File: src/rtl/demux4_router_pkg.sv
// Shared constants for the 1-to-4 demultiplexing router: bus widths, channel
// count, slot state encodings and a select decoder.
package demux4_router_pkg;

    localparam int ADDRESS_BUS_WIDTH = 16;
    localparam int DATA_BUS_WIDTH    = 32;
    localparam int NUM_CH            = 4;
    localparam int SEL_W             = 2;
    localparam int COUNT_W           = 8;

    localparam logic [COUNT_W-1:0] COUNT_MAX = 8'hFF;

    // Slot holding-state encodings.
    localparam logic [0:0] SLOT_EMPTY = 1'b0;
    localparam logic [0:0] SLOT_FULL  = 1'b1;

    // One-hot channel mask for a select value.
    function automatic logic [NUM_CH-1:0] sel_onehot(input logic [SEL_W-1:0] sel);
        logic [NUM_CH-1:0] mask;
        mask      = '0;
        mask[sel] = 1'b1;
        return mask;
    endfunction

endpackage

File: src/rtl/demux4_slot.sv
// One-entry holding slot for a single router channel (EMPTY/FULL), with an
// optional saturating drain counter built only when DEMUX4_COUNT_EN is defined.
module demux4_slot
    import demux4_router_pkg::*;
#(
    parameter int WIDTH = ADDRESS_BUS_WIDTH
) (
    input  logic               clk,
    input  logic               rst_n,
    input  logic               load_i,
    input  logic [WIDTH-1:0]   data_i,
    input  logic               ready_i,
    output logic [0:0]         state_o,
    output logic               valid_o,
    output logic [WIDTH-1:0]   data_o
`ifdef DEMUX4_COUNT_EN
    ,
    output logic [COUNT_W-1:0] count_o
`endif
);

    logic [0:0]       state_q, state_d;
    logic [WIDTH-1:0] data_q, data_d;
    logic             drain;

    assign drain = (state_q == SLOT_FULL) && ready_i;

    // A load wins over a drain so a simultaneous hand-over keeps the slot FULL.
    always_comb begin
        state_d = state_q;
        data_d  = data_q;
        if (load_i) begin
            state_d = SLOT_FULL;
            data_d  = data_i;
        end else if (drain) begin
            state_d = SLOT_EMPTY;
        end
    end

    always_ff @(posedge clk or negedge rst_n) begin
        if (!rst_n) begin
            state_q <= SLOT_EMPTY;
            data_q  <= '0;
        end else begin
            state_q <= state_d;
            data_q  <= data_d;
        end
    end

    assign state_o = state_q;
    assign valid_o = (state_q == SLOT_FULL);
    assign data_o  = data_q;

`ifdef DEMUX4_COUNT_EN
    logic [COUNT_W-1:0] count_q, count_d;

    always_comb begin
        count_d = count_q;
        if (drain && (count_q != COUNT_MAX)) begin
            count_d = count_q + 1'b1;
        end
    end

    always_ff @(posedge clk or negedge rst_n) begin
        if (!rst_n) begin
            count_q <= '0;
        end else begin
            count_q <= count_d;
        end
    end

    assign count_o = count_q;
`endif

endmodule

File: src/rtl/demux4_router.sv
// 1-to-4 valid/ready demultiplexer: routes each accepted word into the
// one-entry slot picked by in_select. Optional counters: DEMUX4_COUNT_EN.
//
// Handshake: a transfer happens on a rising edge where valid && ready are both
// 1. in_ready is combinational from the selected slot state and its sink's
// out_ready, never from in_valid; a source must hold its word until accepted.
module demux4_router
    import demux4_router_pkg::*;
#(
    parameter int WIDTH = ADDRESS_BUS_WIDTH
) (
    input  logic               clk,
    input  logic               rst_n,
    input  logic               in_valid,
    output logic               in_ready,
    input  logic [WIDTH-1:0]   in_data,
    input  logic [SEL_W-1:0]   in_select,
    output logic [NUM_CH-1:0]  out_valid,
    input  logic [NUM_CH-1:0]  out_ready,
    output logic [WIDTH-1:0]   out_data0,
    output logic [WIDTH-1:0]   out_data1,
    output logic [WIDTH-1:0]   out_data2,
    output logic [WIDTH-1:0]   out_data3
`ifdef DEMUX4_COUNT_EN
    ,
    output logic [COUNT_W-1:0] count0,
    output logic [COUNT_W-1:0] count1,
    output logic [COUNT_W-1:0] count2,
    output logic [COUNT_W-1:0] count3
`endif
);

    logic [0:0]        slot_state [NUM_CH];
    logic [WIDTH-1:0]  slot_data  [NUM_CH];
    logic [NUM_CH-1:0] load;
    logic              in_fire;

    // The selected slot can take a word if empty or if it is draining now.
    assign in_ready = (slot_state[in_select] == SLOT_EMPTY) || out_ready[in_select];
    assign in_fire  = in_valid && in_ready;
    assign load     = in_fire ? sel_onehot(in_select) : '0;

`ifdef DEMUX4_COUNT_EN
    logic [COUNT_W-1:0] slot_count [NUM_CH];
`endif

    for (genvar g = 0; g < NUM_CH; g++) begin : g_slot
        demux4_slot #(
            .WIDTH (WIDTH)
        ) u_slot (
            .clk     (clk),
            .rst_n   (rst_n),
            .load_i  (load[g]),
            .data_i  (in_data),
            .ready_i (out_ready[g]),
            .state_o (slot_state[g]),
            .valid_o (out_valid[g]),
            .data_o  (slot_data[g])
`ifdef DEMUX4_COUNT_EN
            ,
            .count_o (slot_count[g])
`endif
        );
    end

    assign out_data0 = slot_data[0];
    assign out_data1 = slot_data[1];
    assign out_data2 = slot_data[2];
    assign out_data3 = slot_data[3];

`ifdef DEMUX4_COUNT_EN
    assign count0 = slot_count[0];
    assign count1 = slot_count[1];
    assign count2 = slot_count[2];
    assign count3 = slot_count[3];
`endif

endmodule

File: config.mk
export PLATFORM = ihp-sg13g2
export DESIGN_NAME = demux4_router
export DESIGN_NICKNAME = d
export VERILOG_FILES = /design/src/rtl/demux4_router_pkg.sv /design/src/rtl/demux4_slot.sv /design/src/rtl/demux4_router.sv
export SDC_FILE = /design/constraint.sdc
export NUM_CORES = 1
export LEC_CHECK = 0
export ABC_AREA = 1
export BUFFER_PORTS_ARGS = -buffer_cell sg13g2_buf_2
export CORE_UTILIZATION = 55
export DETAILED_ROUTE_END_ITERATION = 6
export PLACE_DENSITY = 0.84
export REMOVE_ABC_BUFFERS = 1
export SYNTH_ARGS = -nofsm -noshare
export SYNTH_HDL_FRONTEND = slang
export SYNTH_HIERARCHICAL = 1
export SYNTH_SLANG_ARGS = --single-unit
File: constraint.sdc
create_clock -name clk -period 2.5 [get_ports clk]
set_input_delay 0.25 -clock clk [delete_from_list [all_inputs] [get_ports clk]]
set_output_delay 0.25 -clock clk [all_outputs]
set_load 0.03 [all_outputs]
==> results of run 1 <==
## power groups by stage
stage | combinational, µW | clock [µW] | sequential [µW]
2_1_floorplan | 157 | 0 | 1990
3_3_place_gp | 569 | 0 | 1820
3_5_place_dp | 585 | 0 | 1830
4_1_cts | 586 | 808 | 1820
5_1_grt | 619 | 855 | 1830
6_report | 577 | 796 | 1810
## final timing paths
path	end	cells after the start	from	slack [ns]
max	g_slot[2].u_slot/data_o[1]$_DFFE_PN0P_	11	g_slot[1].u_slot/state_o$_DFFE_PN0P_	1.06
min	g_slot[2].u_slot/data_o[3]$_DFFE_PN0P_	3	in_data[3]	0.11
max reg2reg	g_slot[2].u_slot/data_o[1]$_DFFE_PN0P_	11	g_slot[1].u_slot/state_o$_DFFE_PN0P_	1.06
min reg2reg	g_slot[1].u_slot/data_o[3]$_DFFE_PN0P_	2	g_slot[1].u_slot/data_o[3]$_DFFE_PN0P_	0.29
max in group asynchronous	g_slot[2].u_slot/data_o[6]$_DFFE_PN0P_	4	rst_n	1.62
min in group asynchronous	g_slot[2].u_slot/data_o[0]$_DFFE_PN0P_	1	rst_n	0.14
## area by class of cell
cell class | instances | area, µm²
clock inverters | 12 | 65.32
multi-input cells | 223 | 1925
fillers | 530 | 3612
repair buffers | 122 | 1056
inverters | 14 | 199.6
clock buffers | 17 | 391.9
flip-flops and latches | 68 | 3331
## metrics by stage
stage                     std cells  area [µm²]
after detailed placement        427        6512
after CTS                       456        6969
after global placement          427        6512
after floorplan                 305        5456
final                           456        6969
after global routing            456        6969
## cells in the mapped netlist
library cell / count / share of area
inv_2: 1 / 0.0012
nand2_2: 76 / 0.14
buf_16: 8 / 0.061
dfrbpq_1: 68 / 0.56
inv_16: 4 / 0.023
nand3_1: 3 / 0.0046
nor2_1: 2 / 0.0024
nor2b_1: 3 / 0.0046
buf_1: 4 / 0.0049
nor3_1: 5 / 0.0076
buf_8: 4 / 0.016
nor2_2: 3 / 0.0055
inv_1: 8 / 0.0073
inv_4: 1 / 0.0018
nand2_1: 131 / 0.16
## critical path, cell delays in order, from the launching register on
cell and delay [ns]:
dfrbpq_1 0.20, nand3_1 0.10, nand2_1 0.06, nor2_2 0.04, nor2_2 0.11, nor3_1 0.06
buf_1 0.18, inv_16 0.05, buf_1 0.14, buf_1 0.23, nand2_1 0.10, nand2_1 0.05
## registers in the layout (all words and copies together), names as in the netlist
signal / flops
g_slot.u_slot/state_o: 4
g_slot.u_slot/data_o: 64
## routing by layer
| metal | vias to the layer above | routed length (µm) |
|---|---|---|
| Metal4 | 0 | 79 |
| Metal3 | 30 | 5209 |
| Metal1 | 1281 | - |
| Metal5 | - | 0 |
| Metal2 | 1096 | 6471 |
## cell families (layout without fill, tap and decap cells)
kind of cell / count (synthesis) / in the layout / synth area share
buf+inv: 30 / 165 / 0.1154
flops: 68 / 68 / 0.5606
simple gates: 223 / 223 / 0.3240
==> flow_metrics.env, run 1 <==
export IMPL_cts_hold_buffers_added=0
export IMPL_post_synth_cell_area_avg_um2=18.51
export IMPL_whs_ns=0.1101
export IMPL_synth_cell_area_mm2=0.005942
export IMPL_power_per_cell_area_mw_per_mm2=457.3
export IMPL_p_int_uw=2426
export IMPL_ctsResizeCount=0
export IMPL_preCtsSetupSlack_ns=0.8385
export IMPL_hpwl_um=9273
export IMPL_total_congestion_overflow=0
export IMPL_die_y_um=138.9
export IMPL_max_vdd_ir_drop_mv=5.053
export IMPL_antenna_violations_before_repair=0
export IMPL_io_pins=94
export IMPL_net_switching_power_uw=760.9
export IMPL_drt_vias_per_instance=5.279
export IMPL_failed_checks="fanout limit"
export IMPL_final_layout_size_suffix_gt1_frac=0.4298
export IMPL_drt_iter0_drc=102
export IMPL_crit_arrival_ns=1.65
export IMPL_ys_ff_latch=68
export IMPL_synth_cell_types=15
export IMPL_hold_viol=0
export IMPL_power_frac_comb=0.181
export IMPL_cp_data_required_time_ns=2.71
export IMPL_row_count=27
export IMPL_final_nets=471
export IMPL_cellLeakagePower_uw=0.2763
export IMPL_gr_usage_metal2=0.2200
export IMPL_htree_levels=4
export IMPL_fin_worst_skew_ns=0.003265
export IMPL_tritoncts="done"
export IMPL_min_delay_path_class="input port to flop"
export IMPL_gr_usage_metal3=0.1357
export IMPL_wire_length_of_the_first_global_routing_pass_um=17990
export IMPL_grt_total_usage=0.08637
export IMPL_gp_routability_congestion=0.5369
export IMPL_setup_viol=0
export IMPL_fin_crit_ns=1.437
export IMPL_initial_utilization=0.5616
export IMPL_clock_tree_buffer_depth=2
export IMPL_clk_pin_slew_worst_paths_ns=0.03
export IMPL_max_cap_violations=0
export IMPL_grt_start_max_net_pins=17
export IMPL_worst_slew_margin_rel=0.8820
export IMPL_setup_ws_ns=1.063
export IMPL_max_freq_mhz=695.8
export IMPL_yosysWarningCount=7
export IMPL_worst_slew_pin_slew_ns=0.2959
export IMPL_postLayoutCoreUtil=0.6586
export IMPL_first_global_vias=2501
export IMPL_post_cts_setup_buffer_count=0
export IMPL_root_buffer="buf_4"
export IMPL_route_antenna_remaining_nets=0
export IMPL_final_cell_mix="131 x nand2_1, 94 x buf_2, 76 x nand2_2"
export IMPL_detailroute_via_count=2407
export IMPL_area_growth_pct=17.28
export IMPL_global_route_peak_usage_layer="Metal2"
export IMPL_sequential_share_of_power=0.569
export IMPL_port_buffers=93
export IMPL_syn_inst=321
export IMPL_final_common_cell="nand2_1"
export IMPL_unrepaired_setup_endpoints_after_global_routing="false"
export IMPL_final_period_utilization=0.5748
export IMPL_antennaDiodeCount=0
export IMPL_numClockSinks=68
export IMPL_drv_fanout=1
export IMPL_slew_violations=0
export IMPL_cp_end_kind="flop"
export IMPL_avgRoutedWirePerCell_um=25.79
export IMPL_clock_power_share=0.250
export IMPL_status="finished, violations left"
export IMPL_synth_seq_area_share=0.5606
export IMPL_design_die_area_mm2=0.01930
export IMPL_fin_setup_tns_ns=0
export IMPL_postRouteWirelength_um=11760
export IMPL_drc=0
export IMPL_report_power_total_uw=3187
export IMPL_swShare=0.2388
export IMPL_fraction_of_metal4_tracks_used_by_global_routing=0
export IMPL_clkLatencyLatePin_ns=0.33
export IMPL_die_w_um=138.9
export IMPL_setup_worst_path_class="flop to flop"
export IMPL_first_pass_iters=4
export IMPL_nWellTaps=0
export IMPL_critical_path_max_fanout=8
export IMPL_number_of_cts_inserted_buffers=17
export IMPL_core_area_mm2=0.01058
export IMPL_start_kind="flop"
No activity file was read; power rests on OpenSTA's default activity.
==> inputs of run 2 (changes only) <==
Settings changed: CORE_UTILIZATION 55 to 53, PLACE_DENSITY 0.84 to 0.81.
Clock period 2.5 ns to 1.42 ns, I/O delays scaled along.
==> run 2 against run 1 <==
The flow still finishes with violations (fanout limit). Sequential share of layout area fell by 1.9 points. Worst hold slack worse by 0.10 ns. Via count grew 1.6%. Power rose by 77%. Largest power group unchanged.
==> flow_metrics.env, run 2 (synthesis results as in run 1) <==
export IMPL_status="finished, violations left"
export IMPL_failed_checks="fanout limit"
export IMPL_final_period_utilization=0.9316
export IMPL_hpwl_um=9343
export IMPL_wire_length_of_the_first_global_routing_pass_um=18480
export IMPL_postRouteWirelength_um=11790
export IMPL_die_w_um=140.9
export IMPL_grt_start_max_net_pins=17
export IMPL_slew_violations=0
export IMPL_stdcell_count=473
export IMPL_port_buffers=93
export IMPL_numClockSinks=68
export IMPL_die_y_um=140.9
export IMPL_first_pass_iters=4
export IMPL_worst_slew_margin_rel=0.9014
export IMPL_final_common_cell="nand2_1"
export IMPL_setup_viol=0
export IMPL_gp_routability_congestion=0.5378
export IMPL_post_cts_setup_buffer_count=0
export IMPL_start_kind="input port"
export IMPL_max_vdd_ir_drop_mv=9.478
export IMPL_final_cell_mix="131 x nand2_1, 104 x buf_2, 76 x nand2_2"
export IMPL_critical_path_max_fanout=8
export IMPL_route_antenna_remaining_nets=0
export IMPL_cellLeakagePower_uw=0.2772
export IMPL_nWellTaps=0
export IMPL_first_global_vias=2671
export IMPL_critical_path_slowest_cell="dlygate4sd3_1"
export IMPL_gr_usage_metal3=0.1387
export IMPL_cpPeakStageDelay_ns=0.35
export IMPL_fin_setup_tns_ns=0
export IMPL_cp_end_kind="flop"
export IMPL_worstPathBufferInverterCount=5
export IMPL_fraction_of_metal4_tracks_used_by_global_routing=0
export IMPL_power_frac_comb=0.185
export IMPL_io_pins=94
export IMPL_setup_worst_path_class="input port to flop"
export IMPL_sequential_share_of_power=0.564
export IMPL_global_route_peak_usage_layer="Metal2"
export IMPL_swShare=0.2394
export IMPL_antenna_violations_before_repair=0
export IMPL_numPlacedInstances=428
export IMPL_clk_pin_slew_worst_paths_ns=0.03
export IMPL_path_cells="dlygate4sd3_1 > buf_2 > inv_1 > nor3_1 > nor2_1 > nand2_1 > nor2_2 > nor3_1 > buf_2 > buf_1 > nand2_1 > nand2_2"
export IMPL_tritoncts="done"
export IMPL_power_per_cell_area_mw_per_mm2=778.6
export IMPL_clock_power_share=0.251
export IMPL_drt_iter0_drc=148
export IMPL_max_freq_mhz=756.0
export IMPL_clkLatencyLatePin_ns=0.33
export IMPL_max_cap_violations=0
export IMPL_grt_total_usage=0.08504
export IMPL_gr_usage_metal2=0.2093
export IMPL_cp_data_required_time_ns=1.63
export IMPL_antennaDiodeCount=0
export IMPL_worst_slew_pin_slew_ns=0.2473
export IMPL_largest_register_ffs=64
export IMPL_htree_levels=4
export IMPL_ctsResizeCount=0
export IMPL_initial_utilization=0.5513
export IMPL_drv_fanout=1
export IMPL_fin_crit_ns=1.323
export IMPL_crit_arrival_ns=1.53
export IMPL_final_layout_size_suffix_gt1_frac=0.4355
export IMPL_net_switching_power_uw=1353
export IMPL_clock_tree_buffer_depth=2
export IMPL_total_congestion_overflow=0
export IMPL_min_delay_path_class="input port to flop"
export IMPL_row_count=27
export IMPL_design_die_area_mm2=0.01985
export IMPL_final_nets=488
export IMPL_avgRoutedWirePerCell_um=24.92
export IMPL_root_buffer="buf_4"
export IMPL_cts_hold_buffers_added=12
export IMPL_detailroute_via_count=2445
export IMPL_fin_worst_skew_ns=0.003027
export IMPL_drt_vias_per_instance=5.169
export IMPL_top_cell_family_by_delay_on_the_critical_path="buffers and inverters"
export IMPL_drc=0
export IMPL_core_area_mm2=0.01078
export IMPL_number_of_cts_inserted_buffers=17
export IMPL_nFillCells=523
export IMPL_area_growth_pct=22.11
export IMPL_unrepaired_setup_endpoints_after_global_routing="false"
export IMPL_p_int_uw=4296
export IMPL_hold_viol=0
==> run 2: cell types whose count changed in the layout (fill, tap and decap cells not counted) <==
cell / delta
dlygate4sd3_1: +16
buf_2: +10
buf_1: -9
==> run 2: tightest hold or removal path: stages <==
cell	delay, ns
buf_2	0.07
nand2_1	0.04
nand2_1	0.04
==> run 2: layout make-up <==
class	instances	area, µm²	area share
Clock buffer	17	391.9	0.05401
Clock inverter	12	65.32	0.009002
Inverter	14	199.6	0.02751
Multi-Input combinational cell	223	1925	0.2653
Sequential cell	68	3331	0.4591
Timing Repair Buffer	139	1343	0.1850
==> run 2: stage by stage <==
stage,area [µm²],setup WS [ns],util,hold slack (ns),power [µW]
after CTS,7190,0.1420,0.6672,0.0004149,5683
after global placement,6537,0.08947,0.6066,0.2750,4212
after global routing,7256,0.04089,0.6732,0.00004768,5875
final,7256,0.09719,0.6732,0.008597,5649
after floorplan,5456,-0.3044,-,0.2390,3788
after detailed placement,6537,0.05453,0.6066,0.2770,4244
==> run 2: path summary, 6_finish.rpt <==
kind | startpoint | end | slack, ns | cells after the start
max in group asynchronous | rst_n | g_slot[0].u_slot/data_o[9]$_DFFE_PN0P_ | 0.89 | 3
worst max register to register | g_slot[3].u_slot/state_o$_DFFE_PN0P_ | g_slot[3].u_slot/data_o[9]$_DFFE_PN0P_ | 0.16 | 9
worst min register to register | g_slot[2].u_slot/data_o[14]$_DFFE_PN0P_ | g_slot[2].u_slot/data_o[14]$_DFFE_PN0P_ | 0.28 | 2
worst min-delay path | in_data[3] | g_slot[0].u_slot/data_o[3]$_DFFE_PN0P_ | 0.009 | 3
worst max-delay path | out_ready[0] | g_slot[3].u_slot/data_o[9]$_DFFE_PN0P_ | 0.1 | 12
min in group asynchronous | rst_n | g_slot[3].u_slot/data_o[11]$_DFFE_PN0P_ | 0.05 | 1
==> run 2: layer usage <==
layer   part of all wire  wire (µm)  vias to the layer above
Metal1                 -          -                     1314
Metal2              0.54       6312                     1109
Metal3              0.46       5391                       22
Metal4            0.0071         84                        0
Metal5                 0          0                        -
==> run 2: power groups by stage <==
stage / clock, µW / combinational (µW) / sequential, µW
2_1_floorplan: 0 / 276 / 3510
3_3_place_gp: 0 / 1010 / 3200
3_5_place_dp: 0 / 1030 / 3210
4_1_cts: 1440 / 1050 / 3190
5_1_grt: 1530 / 1130 / 3220
6_report: 1420 / 1050 / 3190
==> inputs of run 3 (changes only) <==
Settings changed: CORE_UTILIZATION 53 to 37, PLACE_DENSITY 0.81 to not set.
==> run 3 against run 2 <==
The flow still finishes with violations (fanout limit). Global-route usage decreased by 2.0 points. Non-clock buffer count grew 7. Routed wire length rose by 3.7%. Sequential share of layout area fell by 0.59 points. Utilization decreased by 21 points. Critical path depth is 1 higher. Fmax up 1.4%. Final area grew 1.3%. Critical endpoint is now g_slot[3].u_slot/data_o[14]$_DFFE_PN0P_. Largest power group unchanged.
==> flow_metrics.env, run 3 (synthesis results as in run 1) <==
export IMPL_swShare=0.2396
export IMPL_avgRoutedWirePerCell_um=25.48
export IMPL_clkLatencyLatePin_ns=0.33
export IMPL_unrepaired_setup_endpoints_after_global_routing="false"
export IMPL_detailroute_via_count=2424
export IMPL_critical_path_max_fanout=8
export IMPL_final_layout_size_suffix_gt1_frac=0.4354
export IMPL_max_cap_violations=0
export IMPL_min_delay_path_class="input port to flop"
export IMPL_fin_setup_tns_ns=0
export IMPL_drt_vias_per_instance=5.050
export IMPL_wire_length_of_the_first_global_routing_pass_um=18630
export IMPL_max_vdd_ir_drop_mv=19.44
export IMPL_crit_arrival_ns=1.52
export IMPL_worst_slew_pin_slew_ns=0.2489
export IMPL_worst_hold_startpoint="in_data[9]"
export IMPL_nWellTaps=0
export IMPL_drc=0
export IMPL_failed_checks="fanout limit"
export IMPL_final_nets=495
export IMPL_hold_viol=0
export IMPL_root_buffer="buf_4"
export IMPL_htree_levels=4
export IMPL_antenna_violations_before_repair=0
export IMPL_die_y_um=161.7
export IMPL_metal3_length_um=5538
export IMPL_clk_pin_slew_worst_paths_ns=0.03
export IMPL_cp_end_kind="flop"
export IMPL_cellLeakagePower_uw=0.5722
export IMPL_port_buffers=93
export IMPL_sequential_share_of_power=0.563
export IMPL_worst_r2r_endpoint="g_slot[3].u_slot/data_o[14]$_DFFE_PN0P_"
export IMPL_largest_register_ffs=64
export IMPL_power_per_cell_area_mw_per_mm2=770.3
export IMPL_design_die_area_mm2=0.02616
export IMPL_drt_iter0_drc=128
export IMPL_grt_start_max_net_pins=17
export IMPL_cp_data_required_time_ns=1.63
export IMPL_clock_tree_buffer_depth=2
export IMPL_ff2ff_setup_slack_ns=0.18
export IMPL_numClockSinks=68
export IMPL_postRouteWirelength_um=12230
export IMPL_final_period_utilization=0.9187
export IMPL_worst_slew_margin_rel=0.9008
export IMPL_post_cts_setup_buffer_count=0
export IMPL_fin_crit_ns=1.305
export IMPL_area_growth_pct=23.69
export IMPL_grt_total_usage=0.06538
export IMPL_preCtsSetupSlack_ns=0.05523
export IMPL_io_pins=94
export IMPL_status="finished, violations left"
export IMPL_row_count=33
export IMPL_antennaDiodeCount=0
export IMPL_start_kind="input port"
export IMPL_ff2ff_path_depth=10
export IMPL_p_int_uw=4305
export IMPL_core_area_mm2=0.01575
export IMPL_drv_fanout=1
export IMPL_detailroute_wirelength_metal4_um=116
export IMPL_stdcell_count=480
export IMPL_first_pass_iters=4
export IMPL_clock_power_share=0.251
export IMPL_stdcell_area_mm2=0.007350
export IMPL_hpwl_um=9639
export IMPL_initial_utilization=0.3773
export IMPL_timing_hold_worst_path_depth=3
export IMPL_dpl_instance_area_mm2=0.006597
export IMPL_route_antenna_remaining_nets=0
export IMPL_postLayoutCoreUtil=0.4668
export IMPL_crit_reg2reg_launch="g_slot[3].u_slot/state_o$_DFFE_PN0P_"
export IMPL_net_switching_power_uw=1357
export IMPL_first_global_vias=2610
export IMPL_setup_ws_ns=0.1155
export IMPL_total_congestion_overflow=0
export IMPL_power_frac_comb=0.186
export IMPL_fin_worst_skew_ns=0.002713
export IMPL_final_cell_mix="131 x nand2_1, 105 x buf_2, 76 x nand2_2"
export IMPL_routedLengthmetal2_um=6574
export IMPL_number_of_cts_inserted_buffers=17
export IMPL_setup_worst_path_class="input port to flop"
export IMPL_slew_violations=0
export IMPL_gp_routability_congestion=0.5258
export IMPL_tritoncts="done"
export IMPL_min_delay_worst_endpoint="g_slot[0].u_slot/data_o[9]$_DFFE_PN0P_"
export IMPL_die_w_um=161.7
export IMPL_max_freq_mhz=766.6
export IMPL_setup_viol=0
export IMPL_final_common_cell="nand2_1"
export IMPL_numPlacedInstances=433
-- run 3: cell count changes in the layout (fill, tap and decap cells not counted), sizes merged --
cell,before,now
buf,140,145
dlygate4sd3,16,18
-- run 3: stage by stage --
stage,hold WS (ns),power [µW]
2_1_floorplan,0.2390,3788
3_3_place_gp,0.2747,4232
3_5_place_dp,0.2777,4252
4_1_cts,0.0002982,5707
5_1_grt,0.0001868,5894
6_report,0.01378,5662
-- run 3: repair_timing --
item,CTS,global route
gates resized for setup,0,1
setup endpoints to repair,0,2
hold buffers,13,5
hold endpoints to repair,28,12
-- run 3: layer usage --
layer,GRT usage,up-vias,part of all wire
Metal5,0,-,0
Metal4,0,0,0.0095
Metal3,0.1074,28,0.45
Metal2,0.1600,1063,0.54
Metal1,-,1333,-
-- run 3: power groups by stage --
stage                     combinational, µW  clock [µW]  sequential [µW]
after floorplan                         276           0             3510
after global placement                 1010           0             3220
after detailed placement               1040           0             3210
after CTS                              1060        1450             3190
after global routing                   1130        1540             3220
final                                  1050        1420             3190
-- run 3: worst max-delay path by stage --
stage	endpoint	from	slack (ns)
global route	g_slot[3].u_slot/data_o[7]$_DFFE_PN0P_	out_ready[0]	0.05
floorplan	g_slot[0].u_slot/data_o[12]$_DFFE_PN0P_	g_slot[3].u_slot/state_o$_DFFE_PN0P_	-0.30
finish	g_slot[3].u_slot/data_o[14]$_DFFE_PN0P_	out_ready[0]	0.12
CTS	g_slot[1].u_slot/data_o[4]$_DFFE_PN0P_	out_ready[0]	0.07
global placement	g_slot[1].u_slot/data_o[4]$_DFFE_PN0P_	in_select[1]	0.12
detailed placement	g_slot[1].u_slot/data_o[4]$_DFFE_PN0P_	in_select[1]	0.06
-- run 3: final cells by class --
type,count,area (µm²)
Sequential cell,68,3331
Inverter,14,199.6
Timing Repair Buffer,146,1437
Fill cell,962,8397
Multi-Input combinational cell,223,1925
Clock buffer,17,391.9
Clock inverter,12,65.32
-- run 3: worst max-delay path, stage by stage --
cell	delay, ns
dlygate4sd3_1	0.35
buf_2	0.08
inv_1	0.03
nor3_1	0.10
nor2_1	0.06
nand2_1	0.04
nor2_2	0.05
nor3_1	0.15
buf_2	0.22
inv_16	0.05
buf_2	0.13
nand2_1	0.05
nand2_1	0.05
